**src/rtl/fixedpoint_pkg.sv**
```systemverilog
// Shared types, default widths and saturation helper for the burst accumulator.
// Latency: n/a (declarations and a pure function only).
// Backpressure: n/a.
package fixedpoint_pkg;

    localparam int WIDTH_INPUT_DEF  = 32;
    localparam int WIDTH_ACC_DEF    = 40;
    localparam int WIDTH_OUTPUT_DEF = 32;
    localparam int WIDTH_LEN_DEF    = 16;

    typedef enum logic [1:0] {
        IDLE   = 2'd0,
        ACCUM  = 2'd1,
        OUTPUT = 2'd2
    } acc_state_t;

    // Clamp a signed value into the signed range of 'width' bits (width <= 64).
    // Callers detect clamping by comparing the result against the input.
    function automatic logic signed [63:0] sat_narrow(input logic signed [63:0] value,
                                                      input int width);
        logic signed [63:0] hi;
        logic signed [63:0] lo;
        hi = (64'sd1 <<< (width - 1)) - 64'sd1;
        lo = -hi - 64'sd1;
        if (value > hi) begin
            return hi;
        end else if (value < lo) begin
            return lo;
        end
        return value;
    endfunction

endpackage

```
**src/rtl/fixedpoint_sat_add.sv**
```systemverilog
// Signed saturating adder: W-bit sum clamped to the W-bit range, with overflow flag.
// Latency: purely combinational.
// Backpressure: none; no handshake.
module fixedpoint_sat_add
    import fixedpoint_pkg::*;
#(
    parameter int W = WIDTH_ACC_DEF
) (
    input  logic signed [W-1:0] a,
    input  logic signed [W-1:0] b,
    output logic signed [W-1:0] sum,
    output logic                ovf
);

    logic signed [W:0]  wide;
    logic signed [63:0] wide64;
    logic signed [63:0] clamped;

    // One extra bit holds the exact sum of two W-bit operands.
    assign wide    = {a[W-1], a} + {b[W-1], b};
    assign wide64  = 64'(wide);
    assign clamped = sat_narrow(wide64, W);
    assign sum     = clamped[W-1:0];
    assign ovf     = (clamped != wide64);

endmodule

```
**src/rtl/fixedpoint_accumulator.sv**
```systemverilog
// Sums a programmed-length burst of signed products; one saturated result per burst.
// Latency: result valid the cycle after the edge following final-beat acceptance.
// Backpressure: ready_o only while beats remain; result held until ready_i.
module fixedpoint_accumulator
    import fixedpoint_pkg::*;
#(
    parameter int WIDTH_INPUT  = WIDTH_INPUT_DEF,
    parameter int WIDTH_ACC    = WIDTH_ACC_DEF,
    parameter int WIDTH_OUTPUT = WIDTH_OUTPUT_DEF,
    parameter int WIDTH_LEN    = WIDTH_LEN_DEF
) (
    input  logic                    clk_i,
    input  logic                    rst_i,
    input  logic                    start_i,
    input  logic [WIDTH_LEN-1:0]    len_i,
    input  logic [WIDTH_INPUT-1:0]  data_i,
    input  logic                    valid_i,
    output logic                    ready_o,
    output logic [WIDTH_OUTPUT-1:0] data_o,
    output logic                    valid_o,
    input  logic                    ready_i,
    output logic                    sat_o,
    output logic                    busy_o
);

    acc_state_t                  state;
    acc_state_t                  state_next;
    logic signed [WIDTH_ACC-1:0] acc;
    logic signed [WIDTH_ACC-1:0] beat_ext;
    logic signed [WIDTH_ACC-1:0] add_sum;
    logic                        add_ovf;
    logic [WIDTH_LEN-1:0]        cnt;
    logic                        sat_flag;
    logic                        accept;
    logic signed [63:0]          acc_wide;
    logic signed [63:0]          acc_narrow;
    logic                        out_ovf;

    assign beat_ext   = {{(WIDTH_ACC-WIDTH_INPUT){data_i[WIDTH_INPUT-1]}}, data_i};
    assign accept     = valid_i && ready_o;
    assign acc_wide   = 64'(acc);
    assign acc_narrow = sat_narrow(acc_wide, WIDTH_OUTPUT);
    assign out_ovf    = (acc_narrow != acc_wide);

    fixedpoint_sat_add #(
        .W (WIDTH_ACC)
    ) u_sat_add (
        .a   (acc),
        .b   (beat_ext),
        .sum (add_sum),
        .ovf (add_ovf)
    );

    // State register.
    always_ff @(posedge clk_i) begin
        if (rst_i) begin
            state <= IDLE;
        end else begin
            state <= state_next;
        end
    end

    // Next state: ACCUM drains once the counter hits zero, OUTPUT waits for ready_i.
    always_comb begin
        state_next = state;
        case (state)
            IDLE: begin
                if (start_i) begin
                    state_next = (len_i == '0) ? OUTPUT : ACCUM;
                end
            end
            ACCUM: begin
                if (cnt == '0) begin
                    state_next = OUTPUT;
                end
            end
            OUTPUT: begin
                if (ready_i) begin
                    state_next = IDLE;
                end
            end
            default: state_next = IDLE;
        endcase
    end

    // Handshake outputs decoded from registered state; ready drops as soon as the count is spent.
    always_comb begin
        ready_o = 1'b0;
        valid_o = 1'b0;
        busy_o  = (state != IDLE);
        case (state)
            ACCUM:   ready_o = (cnt != '0);
            OUTPUT:  valid_o = 1'b1;
            default: ;
        endcase
    end

    // Datapath: burst setup, beat accumulation, and result narrowing on entry to OUTPUT.
    always_ff @(posedge clk_i) begin
        if (rst_i) begin
            acc      <= '0;
            cnt      <= '0;
            sat_flag <= 1'b0;
            data_o   <= '0;
            sat_o    <= 1'b0;
        end else begin
            case (state)
                IDLE: begin
                    if (start_i) begin
                        acc      <= '0;
                        sat_flag <= 1'b0;
                        cnt      <= len_i;
                        if (len_i == '0) begin
                            data_o <= '0;
                            sat_o  <= 1'b0;
                        end
                    end
                end
                ACCUM: begin
                    if (accept) begin
                        acc      <= add_sum;
                        sat_flag <= sat_flag | add_ovf;
                        cnt      <= cnt - WIDTH_LEN'(1);
                    end
                    if (cnt == '0) begin
                        data_o <= acc_narrow[WIDTH_OUTPUT-1:0];
                        sat_o  <= sat_flag | out_ovf;
                    end
                end
                default: ;
            endcase
        end
    end

endmodule
```
**config.mk**
```make
export PLATFORM = ihp-sg13g2
export DESIGN_NAME = fixedpoint_accumulator
export DESIGN_NICKNAME = d
export VERILOG_FILES = /design/src/rtl/fixedpoint_pkg.sv /design/src/rtl/fixedpoint_sat_add.sv /design/src/rtl/fixedpoint_accumulator.sv
export SDC_FILE = /design/constraint.sdc
export NUM_CORES = 1
export LEC_CHECK = 0
export BUFFER_PORTS_ARGS = -buffer_cell sg13g2_buf_2
export CAP_MARGIN = 20
export CORE_ASPECT_RATIO = 1.1
export CORE_MARGIN = 35
export CORE_UTILIZATION = 50
export DETAILED_ROUTE_END_ITERATION = 8
export GPL_TIMING_DRIVEN = 0
export PLACE_DENSITY_LB_ADDON = 0.05
export SYNTH_ARGS = -nofsm -noshare
export SYNTH_HDL_FRONTEND = slang
export SYNTH_SLANG_ARGS = --single-unit
```
**constraint.sdc**
```tcl
create_clock -name clk_i -period 2.13 [get_ports clk_i]
set_clock_uncertainty 0.1 [all_clocks]
set_input_delay 0.213 -clock clk_i [delete_from_list [all_inputs] [get_ports clk_i]]
set_output_delay 0.213 -clock clk_i [all_outputs]
set_load 0.1 [all_outputs]
```
# Word level (Yosys, flattened, before mapping)
# Cells that the tools add are included.
# totals
regBits	92
in_bits	53
out_inout_bits	36
word_cells	67
# op_classes
addsub	2
n_lt_le_gt_ge	4
n_eq_ne	9
mux	34
bitwise_logic	2
reduce_logical	10
# op_table
cell	count
64-bit two-way mux	6
32-bit two-way mux	3
40-bit two-way mux	2
40-bit case mux with 2 select lines	1
64-bit by 40-bit inequality test with 1-bit output	1
64-bit by 41-bit inequality test with 1-bit output	1
32-bit case mux with 2 select lines	1
40-bit by 32-bit adder with 41-bit output	1
41-bit by 40-bit greater-than comparator with 1-bit output, second input constant	1
41-bit by 40-bit less-than comparator with 1-bit output, second input constant	1
40-bit by 32-bit greater-than comparator with 1-bit output, second input constant	1
40-bit by 32-bit less-than comparator with 1-bit output, second input constant	1
16-bit logical NOT	2
16-bit two-way mux	2
16-bit case mux with 2 select lines	1
16-bit nonzero test	1
16-bit by 1-bit subtractor with 16-bit output, second input constant	1
1-bit two-way mux	11
2-bit inequality test, second input constant	5
2-bit two-way mux	4
2-bit case mux with 3 select lines	1
3-bit AND reduction	2
1-bit case mux with 2 select lines	2
4-bit AND reduction	1
other kinds (6)	8

# Longest topological paths before layout
# Gate-level depths: netlist of the first run.
# logic_depth
depth_word	9
mapped_depth	16
ltp_nobuf	11

# Cells and area by module
# A second synthesis of the first run with hierarchy kept.
# hier_totals
cells_unflattened	1129
area_unflattened_um2	15104.5
# modules_own_cells
mod	instances	cells_per_inst	area_per_inst_um2	seq_area_each_um2
fixedpoint_accumulator	1	671	10361.8	4507.0
fixedpoint_sat_add	1	458	4742.7	0.0

# Worst setup path before layout of the first run
# No wires, ideal clock.
# synth_path
path_kind	register to register
startpoint	reg cnt[0]
endpoint	reg data_o[0]
setup_time_ns	0.125
t_arrival_ns	1.900
required_time_ns	1.905
slack_ns	0.006
stages_incl_launch_ff	14
path_buffers	4
period_less_slack_ns	2.124
cell_sequence	dfrbpq_1 > or3_1 > buf_2 > nor4_2 > and3_1 > nor2b_1 > a21oi_2 > or3_1 > buf_1 > buf_4 > buf_2 > nor3_1 > a21oi_1 > nor2_1
# synth_via
elab_chain_len	3
# synth_rtl
item	line	source
start: declaration	fixedpoint_accumulator.sv:32	logic [WIDTH_LEN-1:0] cnt;
start signal: assignment	fixedpoint_accumulator.sv:112	cnt <= len_i;
start signal: assignment	fixedpoint_accumulator.sv:123	cnt <= cnt - WIDTH_LEN'(1);
16-bit logical NOT	fixedpoint_accumulator.sv:125	if (cnt == '0) begin
2-bit inequality test (no source line)	-	
4-bit AND reduction (no source line)	-	
end signal: assignment	fixedpoint_accumulator.sv:126	data_o <= acc_narrow[WIDTH_OUTPUT-1:0];
end: declaration	fixedpoint_accumulator.sv:19	output logic [WIDTH_OUTPUT-1:0] data_o,
# Every way passes these cells.
# A chain may end at the register's enable or synchronous reset.

# Worst setup path after layout of the first run
# layout_path
startpoint	reg acc[1]
endpoint	reg acc[8]
# layout_via
elab_chain_len	7
elab_cells_between_ends	9
classes_between	add/sub (1); order compare (2); mux (6)
# layout_rtl
item	line	source
start: declaration	fixedpoint_accumulator.sv:28	logic signed [WIDTH_ACC-1:0] acc;
start signal: assignment	fixedpoint_accumulator.sv:121	acc <= add_sum;
40-bit by 32-bit adder with 41-bit output *	fixedpoint_sat_add.sv:20	assign wide = {a[W-1], a} + {b[W-1], b};
41-bit by 40-bit less-than comparator with 1-bit output	fixedpoint_pkg.sv:27	end else if (value < lo) begin
1-bit two-way mux	fixedpoint_pkg.sv:27	
1-bit two-way mux	fixedpoint_pkg.sv:25	if (value > hi) begin
64-bit two-way mux *	fixedpoint_pkg.sv:30	return value;
40-bit two-way mux *	fixedpoint_accumulator.sv:120	if (accept) begin
40-bit case mux with 2 select lines *	fixedpoint_accumulator.sv:107	case (state)
# Every way passes the cells marked *; elsewhere a longest branch is shown, timed or not. The select of a mux whose other input is x is not followed.

==> run metrics, run 1 <==
Core Box Area=26000 um^2; largest family of logic cells by synthesized area=simple AND/OR/NAND/NOR gates; sequential power share=0.438; worst path bufs/invs=6; mux contribution to synthesized area=0.0108; FP Rows=44; first-pass GRT wire length=56800 um; io pins=just under 90; Placed Cells=1241; WL final=roughly 38000 um; routability congestion estimate from global placement=between 0.5 and 0.6; pins over their fanout limit=1; num tapcells=0; Mapped Area=13500 um^2; mean area per synthesized cell=~13 um^2; first drt pass iteration count=4; clock slew at reported path FFs=0.03 ns; GR Overflow Total=0; compound-gate portion of the synthesized area=0.197; Die Width=227 um; status=complete, but fails checks; vias in the first global route=8146; CP delay by family, top=compound AO/OA/AOI/OAI gates; period utilization=1.10; clk sinks=92; Gate Count Post-Synth=just over 1000; sw power=1590 uW; Cell variety after synth=37; critical-path cell list=or2_1 > a221oi_1 > buf_1 > o21ai_1 > nand4_1 > nand3_1 > a221oi_1 > buf_4 > o21ai_1 > buf_4 > a21oi_2 > buf_8 > buf_16 > buf_1 > o21ai_1 > a22oi_1 > nor2_1; # fillers=1417; Final Max Tran Viols=0; Final ANT Viol Nets=0; Slowest Stage Delay on Critical Path=0.22 ns; port bufs=81; TritonCTS buffer count=17; endpoint class of the critical path=flip-flop; die area=54900 um^2; H-tree Lvls=4; failing checks=fanout limit, setup timing; Yosys reg bits=92; Peak Freq=0.426 GHz; setup ws final=-0.217 ns; Leakage=0.641 uW; total track usage=0.0899; CP max FO=8; CTS tree=built; First DRT Iteration DRCs=462; worst path arrival time=2.43 ns; initial core utilization=0.518; max_slew headroom=0.865; Hold WC Path Type=in -> reg; Pwr per Cell Area=336 nW/um^2; Clk Tree Root Cell=buf_8; # nets final=1407; Total Power=5810 uW; power share of the combinational group=0.270; Final Hold Violating Endpoints=0; share of cells above drive strength 1=0.181; worst slew pin tran=0.339 ns; CTS max path bufs=2; detailed placement HPWL=about 29000 um; critical path class=reg -> reg; required time of the critical path=between 2 and 2.5 ns; crit-path most repeated cell=o21ai_1; vias per cell=6.21; nature of the critical path startpoint=flip-flop; min cycle time layout=2.35 ns; Max-cap violations=0; Ys Warns=1; vias after detailed routing=8414; Layout Cells excl Fill=around 1400; endpoints failing setup=41; Int Power=approximately 4200 uW; maximum VDD drop=7200 uV; initial antenna violation count=0; clock power share=0.292; DRC Markers=0; worst hold slack=0.0301 ns; worst skew pair latency=0.31 ns; area grow syn2layout=28.4%; DR WL/cell=28.2 um; Switching Share=0.274; Die Y=242 um; sequential fraction of the synthesis area=0.334; RSZ-0062 raised after global routing=true; pin count of the biggest net entering global routing=17; Antenna Cells=0; area share of xor/xnor cells in the synthesized design=0.0689; highest-delay cell along the critical path=a221oi_1; simple-gate share of the synthesized area=0.288
tightest hold or removal path, delay by kind of cell:
family                 cells  cell delay (ns)
and+or+nand+nor            1             0.06
AOI/OAI and AO/OA          1             0.06
buffers and inverters      1             0.05
cell usage after synthesis (all sizes together):
cell type,instances,share of area
and4,4,0.0043
a21o,18,0.017
inv,26,0.011
and3,11,0.010
nand2,75,0.040
nand2b,25,0.017
nor4,11,0.0097
buf,109,0.090
mux2,8,0.011
a22oi,45,0.036
a221oi,14,0.015
or2,18,0.013
and2,23,0.015
a21oi,98,0.067
nor2,154,0.083
or4,3,0.0032
or3,9,0.0085
dfrbpq,92,0.33
nor3,60,0.041
nand3b,3,0.0028
xnor2,39,0.042
tiehi,1,0.00054
nand4,16,0.013
nand3,29,0.020
o21ai,91,0.061
xor2,25,0.027
nor2b,11,0.0077
power by group through the flow:
stage	logic, uW	registers [uW]	clock network (uW)
after floorplan	901	2620	0
after global placement	1300	2550	0
after detailed placement	1380	2560	0
after CTS	1460	2540	1710
after global routing	1710	2550	1780
final	1570	2540	1700
flip-flops by register name, summed over array words and instances, names as in the netlist:
| register | cells |
|---|---|
| state | 2 |
| acc | 40 |
| cnt | 16 |
| sat_flag | 1 |
| sat_o | 1 |
| data_o | 32 |
cells by family after synthesis:
| logic type | count (synthesis) |
|---|---|
| compound gates | 266 |
| xor+xnor | 64 |
| buf+inv | 135 |
| flops | 92 |
| mux | 8 |
| other cells | 1 |
| simple gates | 452 |
per-layer routing:
metal / wire (um) / track usage / vias up
Metal1: - / - / 4137
Metal2: 18000 / 0.211 / 3905
Metal3: 17700 / 0.151 / 363
Metal4: 2450 / 0.00455 / 9
Metal5: 80 / 0 / -
layout make-up:
| type | instances | area, um^2 | area share |
|---|---|---|---|
| Clock buffer | 17 | 749 | 0.0433 |
| Timing Repair Buffer | 235 | 2230 | 0.129 |
| Clock inverter | 4 | 21.8 | 0.00126 |
| Sequential cell | 92 | 4520 | 0.261 |
| Inverter | 26 | 147 | 0.00849 |
| Tie cell | 92 | 668 | 0.0386 |
| Buffer | 100 | 1180 | 0.0683 |
| Multi-Input combinational cell | 790 | 7790 | 0.450 |
layout by cell type (no fill, tap or decap), drive strengths merged, types with 11 or more instances in the layout:
cell      n
xor2     25
tiehi    92
buf     351
nor4     11
o21ai    91
and3     11
nor2b    11
nor3     60
nand2    75
or2      18
nor2    154
xnor2    39
nand4    16
nand2b   25
dfrbpq   92
a21o     18
a221oi   14
inv      30
a21oi    98
and2     23
nand3    29
a22oi    45
final timing paths:
kind | from | to | cells past startpoint | slack [ns]
hold / removal | ready_i | state[1]$_SDFFE_PP0P_ | 3 | 0.03
hold reg to reg | cnt[5]$_SDFFE_PP0P_ | cnt[5]$_SDFFE_PP0P_ | 2 | 0.20
setup reg to reg | acc[1]$_SDFFE_PP0P_ | acc[8]$_SDFFE_PP0P_ | 17 | -0.22
setup / recovery | acc[1]$_SDFFE_PP0P_ | acc[8]$_SDFFE_PP0P_ | 17 | -0.22
metrics by stage:
step | area [um^2] | setup WS (ns) | setup TNS [ns] | util
after floorplan | 14100 | 0.00553 | 0 | -
after global placement | 14900 | -0.238 | -6.93 | 0.572
after detailed placement | 15200 | -0.471 | -21.82 | 0.586
after CTS | 16800 | -0.00898 | -0.0164 | 0.646
after global routing | 17300 | -0.282 | -9.18 | 0.665
final | 17300 | -0.217 | -5.51 | 0.665
timing repair:
action / 4_1_cts / 5_1_grt
setup buffers: 89 / 29
pin swaps: 51 / 67
setup endpoints to repair: 86 / 81
endpoints found under the hold margin: 1 / 0
hold buffers: 1 / 0
resized for setup: 53 / 65
(Power assumes the default switching activity.)
==> run 2: changes to the inputs <==
--- a/config.mk
+++ b/config.mk
@@ -13,6 +13,7 @@
 export DETAILED_ROUTE_END_ITERATION = 8
 export GPL_TIMING_DRIVEN = 0
 export PLACE_DENSITY_LB_ADDON = 0.05
+export REMOVE_ABC_BUFFERS = 1
 export SYNTH_ARGS = -nofsm -noshare
 export SYNTH_HDL_FRONTEND = slang
 export SYNTH_SLANG_ARGS = --single-unit
==> run 2 against run 1 <==
The run still ends with fanout limit, setup timing unresolved. Fmax up 8.6%. Count of clock-buffer cells in the layout unchanged. Core utilization down 2.7 points. Die area unchanged. Critical path type unchanged. Highest routed layer unchanged.
==> run metrics, run 2 (synthesized netlist as in run 1, its figures left out) <==
status=complete, but fails checks; failing checks=fanout limit, setup timing; GR Overflow Total=0; Final ANT Viol Nets=0; worst path arrival time=2.23 ns; Peak Freq=approximately 0.46 GHz; DR WL Metal3=15600 um; Switching Share=0.268; num tapcells=0; # nets final=1339; die area=54900 um^2; sw power=1520 uW; H-tree Lvls=4; detailed placement HPWL=25800 um; RSZ-0062 raised after global routing=true; first-pass GRT wire length=a little over 50000 um; DRC Markers=0; Max-cap violations=0; clock power share=0.297; First DRT Iteration DRCs=608; Antenna Cells=0; WL final=34400 um; Int Power=4150 uW; critical path class=reg -> reg; Largest regs=acc (40), data_o (32), cnt (16); Die Width=227 um; largest reg by FF count=acc; initial antenna violation count=0; clock slew at reported path FFs=0.03 ns; reg2reg end=acc[33]$_SDFFE_PP0P_; flop2flop setup slack=-0.03 ns; nature of the critical path startpoint=flip-flop; worst slew pin tran=0.311 ns; required time of the critical path=2.20 ns; WL Metal2=17100 um; Hold WC Path Type=in -> reg; max_slew headroom=0.876; Setup Slack @ Placement=-0.785 ns; port bufs=88; share of cells above drive strength 1=0.177; DR WL/cell=between 20 and 30 um; # fillers=approximately 1400; CTS max path bufs=2; placed cell area=14400 um^2; vias after detailed routing=7786; first drt pass iteration count=5; pin count of the biggest net entering global routing=17; total track usage=0.0800; period utilization=1.01; min cycle time layout=2.16 ns; endpoints failing setup=9; Final Max Tran Viols=0; worst hold stages=3; sequential power share=0.454; endpoint class of the critical path=flip-flop; Die Y=approximately 240 um; vias per cell=6.05; hold path endpoint=state[1]$_SDFFE_PP0P_; CTS tree=built; max reg flops=40; critical hold path startpoint=ready_i; most common cell after layout, fill and taps aside=nor2_1; Core Box Area=26000 um^2; FP Rows=44; power share of the combinational group=0.249; routability congestion estimate from global placement=between 0.5 and 0.6; pins over their fanout limit=1; TritonCTS buffer count=17; Pwr per Cell Area=341 nW/um^2; Clk Tree Root Cell=buf_8; Total Power=5670 uW; io pins=89; CP max FO=4; area grow syn2layout=23.2%; clk sinks=between 90 and 100; vias in the first global route=between 7000 and 8000; WL Metal4=between 1500 and 2000 um; Leakage=0.680 uW; Final Instance Area=16600 um^2; R2R depth=14; Final Hold Violating Endpoints=0; most frequent cells in the layout=nor2_1, buf_1, buf_2, tiehi, o21ai_1; Critical R2R Launch=acc[14]$_SDFFE_PP0P_; maximum VDD drop=around 5300 uV; highest metal used=Metal5; worst skew pair latency=0.30 ns; setup ws final=-0.0312 ns; initial core utilization=0.518
-- run 2: changes by cell type in the layout (fill, tap and decap cells not counted), moves of 2 or more --
cell / delta
nand2_1: -2
a21oi_2: +3
buf_8: -9
a21oi_1: -3
and2_2: +3
nand2_2: +2
buf_4: -19
buf_1: -40
and2_1: -3
-- run 2: worst max-delay path, cell delays in order (launching register included) --
cell and delay, ns:
dfrbpq_2 0.20, xor2_1 0.16, nor2b_2 0.15, nand4_1 0.14
buf_1 0.12, nor2b_1 0.06, and4_1 0.20, a221oi_1 0.10
buf_2 0.12, buf_2 0.09, or2_2 0.15, o21ai_1 0.12
xor2_1 0.15, a21oi_1 0.08, o21ai_1 0.09
-- run 2: per-stage QoR --
step | TNS, ns | cells | hold WS, ns | utilization
after detailed placement | -38.11 | 1176 | 0.190 | 0.552
after floorplan | -50.00 | 1000 | 0.163 | -
after CTS | 0 | 1236 | 0.00677 | 0.600
after global placement | -97.12 | 1088 | 0.184 | 0.528
final | -0.153 | 1288 | 0.0170 | 0.638
after global routing | -5.27 | 1288 | 0.00147 | 0.638
-- run 2: metal layers --
metal | GRT usage | vias up
Metal5 | 0 | -
Metal4 | 0.00259 | 2
Metal3 | 0.133 | 262
Metal2 | 0.190 | 3519
Metal1 | - | 4003
-- run 2: worst max path at each step --
stage,startpoint,to,slack (ns),cells past startpoint
floorplan,cnt[0]$_SDFFE_PP0P_,acc[32]$_SDFFE_PP0P_,-0.75,10
global placement,cnt[0]$_SDFFE_PP0P_,acc[32]$_SDFFE_PP0P_,-1.59,10
detailed placement,data_i[0],acc[2]$_SDFFE_PP0P_,-0.79,15
CTS,acc[22]$_SDFFE_PP0P_,acc[33]$_SDFFE_PP0P_,0.001,13
global route,acc[14]$_SDFFE_PP0P_,acc[7]$_SDFFE_PP0P_,-0.17,16
finish,acc[14]$_SDFFE_PP0P_,acc[33]$_SDFFE_PP0P_,-0.03,14
-- run 2: area by class of cell --
class,count,area [um^2],area share
tie,92,668,0.0402
clock buffer,17,749,0.0451
sequential,92,4530,0.272
multi-input combinational,790,7830,0.471
clock inverter,4,21.8,0.00131
timing repair buffer,267,2670,0.161
inverter,26,147,0.00885
-- run 2: timing repair --
item / in CTS / in global routing
hold buffers: 1 / 0
setup buffers: 44 / 57
endpoints found under the setup margin: 89 / 73
endpoints found under the hold margin: 1 / 0
gates cloned: 0 / 0
pin swaps: 27 / 71
resized for setup: 51 / 82
-- run 2: power by group through the flow --
stage,clock (uW),combinational (uW),sequential (uW)
finish,1680,1410,2570
global route,1770,1560,2590
CTS,1710,1290,2570
detailed placement,0,1230,2590
global placement,0,1150,2600
floorplan,0,752,2650
==> run 3: changes to the inputs <==
--- a/config.mk
+++ b/config.mk
@@ -17,3 +17,4 @@
 export SYNTH_ARGS = -nofsm -noshare
 export SYNTH_HDL_FRONTEND = slang
 export SYNTH_SLANG_ARGS = --single-unit
+export TNS_END_PERCENT = 20
==> run 3 against run 2 <==
The flow still finishes with violations (fanout limit, setup timing). Count of clock-buffer cells in the layout is the same. Cell count shrank 1.9%. Register-to-register slack is essentially flat. First-iteration DRC count shrank 19%.
==> run metrics, run 3 (synthesized netlist as in run 1, its figures left out) <==
status=complete, but fails checks; failing checks=fanout limit, setup timing; Clk Tree Root Cell=buf_8; highest-delay cell along the critical path=dfrbpq_2; Switching Share=0.266; Leakage=roughly 0.70 uW; Pwr per Cell Area=346 nW/um^2; worst hold slack=0.0164 ns; max_slew headroom=0.879; sequential power share=0.457; worst hold stages=3; DRC Markers=0; clock slew at reported path FFs=0.03 ns; DR WL Metal3=approximately 15000 um; largest reg by FF count=acc; WL final=33400 um; min cycle time layout=2.16 ns; CTS tree=built; Final Max Tran Viols=0; Largest regs=acc (40), data_o (32), cnt (16); Die Width=227 um; total track usage=0.0795; WL Metal4=1510 um; detailed placement HPWL=around 26000 um; period utilization=1.02; R2R depth=16; WL Metal2=16500 um; share of cells above drive strength 1=0.169; vias after detailed routing=7596; pins over their fanout limit=1; Setup Slack @ Placement=-0.785 ns; maximum VDD drop=5830 uV; worst slew pin tran=0.304 ns; worst path arrival time=2.23 ns; Final Hold Violating Endpoints=0; nature of the critical path startpoint=flip-flop; Hold WC Path Type=in -> reg; # nets final=about 1300; routability congestion estimate from global placement=0.511; most frequent cells in the layout=nor2_1, buf_2, buf_1, tiehi, o21ai_1; DR WL/cell=26.4 um; RSZ-0062 raised after global routing=true; endpoints failing setup=19; vias in the first global route=roughly 7600; Die Y=242 um; clk sinks=92; initial core utilization=0.518; first-pass GRT wire length=50500 um; Slowest Stage Delay on Critical Path=0.21 ns; Int Power=4130 uW; worst skew pair latency=about 0.3 ns; First DRT Iteration DRCs=491; Antenna Cells=0; max reg flops=40; port bufs=88; area grow syn2layout=20.6%; Final ANT Viol Nets=0; Levels on crit path=16; required time of the critical path=2.20 ns; most common cell after layout, fill and taps aside=nor2_1; clock power share=0.299; TritonCTS buffer count=17; GR Overflow Total=0; CP delay by family, top=buffers and inverters; initial antenna violation count=0; vias per cell=6.01; critical path class=reg -> reg; endpoint class of the critical path=flip-flop; io pins=89; Core Box Area=approximately 26000 um^2; worst path bufs/invs=6; FP Rows=44; CP max FO=8; pin count of the biggest net entering global routing=17; H-tree Lvls=4; Peak Freq=0.462 GHz; first drt pass iteration count=4; die area=54900 um^2; power share of the combinational group=0.244; Max-cap violations=0; critical-path cell list=xor2_1 > nor2b_2 > nand4_1 > buf_1 > nor3_2 > a221oi_1 > buf_2 > o21ai_1 > buf_2 > nand3_1 > buf_8 > buf_16 > buf_16 > o21ai_1 > nand2_1 > a21oi_1; num tapcells=0; CTS max path bufs=2; sw power=approximately 1500 uW; setup ws final=-0.0324 ns
[run 3: changes by cell type in the layout (fill, tap and decap cells not counted), moves of 3 or more]
| cell | before | now |
|---|---|---|
| buf_1 | 121 | 104 |
| buf_2 | 118 | 114 |
| nor3_1 | 50 | 54 |
| nor3_2 | 10 | 6 |
| a21oi_1 | 84 | 87 |
| a21oi_2 | 14 | 11 |
| buf_16 | 23 | 20 |
[run 3: stage by stage]
| step | instances | setup TNS [ns] | total power [uW] | util | cell area (um^2) |
|---|---|---|---|---|---|
| after CTS | 1233 | -0.0194 | 5570 | 0.599 | 15600 |
| after detailed placement | 1176 | -38.11 | 3820 | 0.552 | 14400 |
| final | 1264 | -0.280 | 5630 | 0.625 | 16300 |
| after global placement | 1088 | -97.12 | 3750 | 0.528 | 13700 |
| after floorplan | 1000 | -50.00 | 3400 | - | 12900 |
| after global routing | 1264 | -5.68 | 5880 | 0.625 | 16300 |
[run 3: final timing paths]
check | slack, ns | start | to
setup / recovery | -0.03 | acc[14]$_SDFFE_PP0P_ | acc[5]$_SDFFE_PP0P_
hold / removal | 0.02 | ready_i | state[1]$_SDFFE_PP0P_
setup reg to reg | -0.03 | acc[14]$_SDFFE_PP0P_ | acc[5]$_SDFFE_PP0P_
hold reg to reg | 0.20 | sat_o$_SDFFE_PP0P_ | sat_o$_SDFFE_PP0P_
[run 3: layer usage]
layer | global-route usage | vias up | part of all wire
Metal5 | 0 | - | 0
Metal4 | 0.00298 | 0 | 0.045
Metal3 | 0.133 | 218 | 0.46
Metal2 | 0.188 | 3420 | 0.49
Metal1 | - | 3958 | -
[run 3: layout make-up]
cell class	count	area, um^2
Fill cell	1425	9760
Multi-Input combinational cell	790	7780
Sequential cell	92	4520
Timing Repair Buffer	243	2380
Clock buffer	17	749
Tie cell	92	668
Inverter	26	147
Clock inverter	4	21.8
[run 3: power by group through the flow]
stage / Sequential (uW) / Combinational (uW) / Clock [uW]
after global placement: 2600 / 1150 / 0
after detailed placement: 2590 / 1230 / 0
after floorplan: 2650 / 752 / 0
after global routing: 2590 / 1520 / 1770
final: 2570 / 1370 / 1680
after CTS: 2570 / 1290 / 1710
[run 3: timing repair]
| item | CTS | global route |
|---|---|---|
| endpoints found under the hold margin | 1 | 0 |
| endpoints found under the setup margin | 89 | 75 |
| gates resized for setup | 50 | 68 |
| setup buffers | 39 | 34 |
| hold buffers | 1 | 0 |
| pin swaps | 26 | 43 |
[run 3: worst register-to-register path: cells and delay by family, from the launching register on]
family,cells,stage delay [ns]
buffers and inverters,6,0.63
AO/OA/AOI/OAI,4,0.36
flip-flops,1,0.21
XOR/XNOR,1,0.15
AND/OR/NAND/NOR,5,0.57
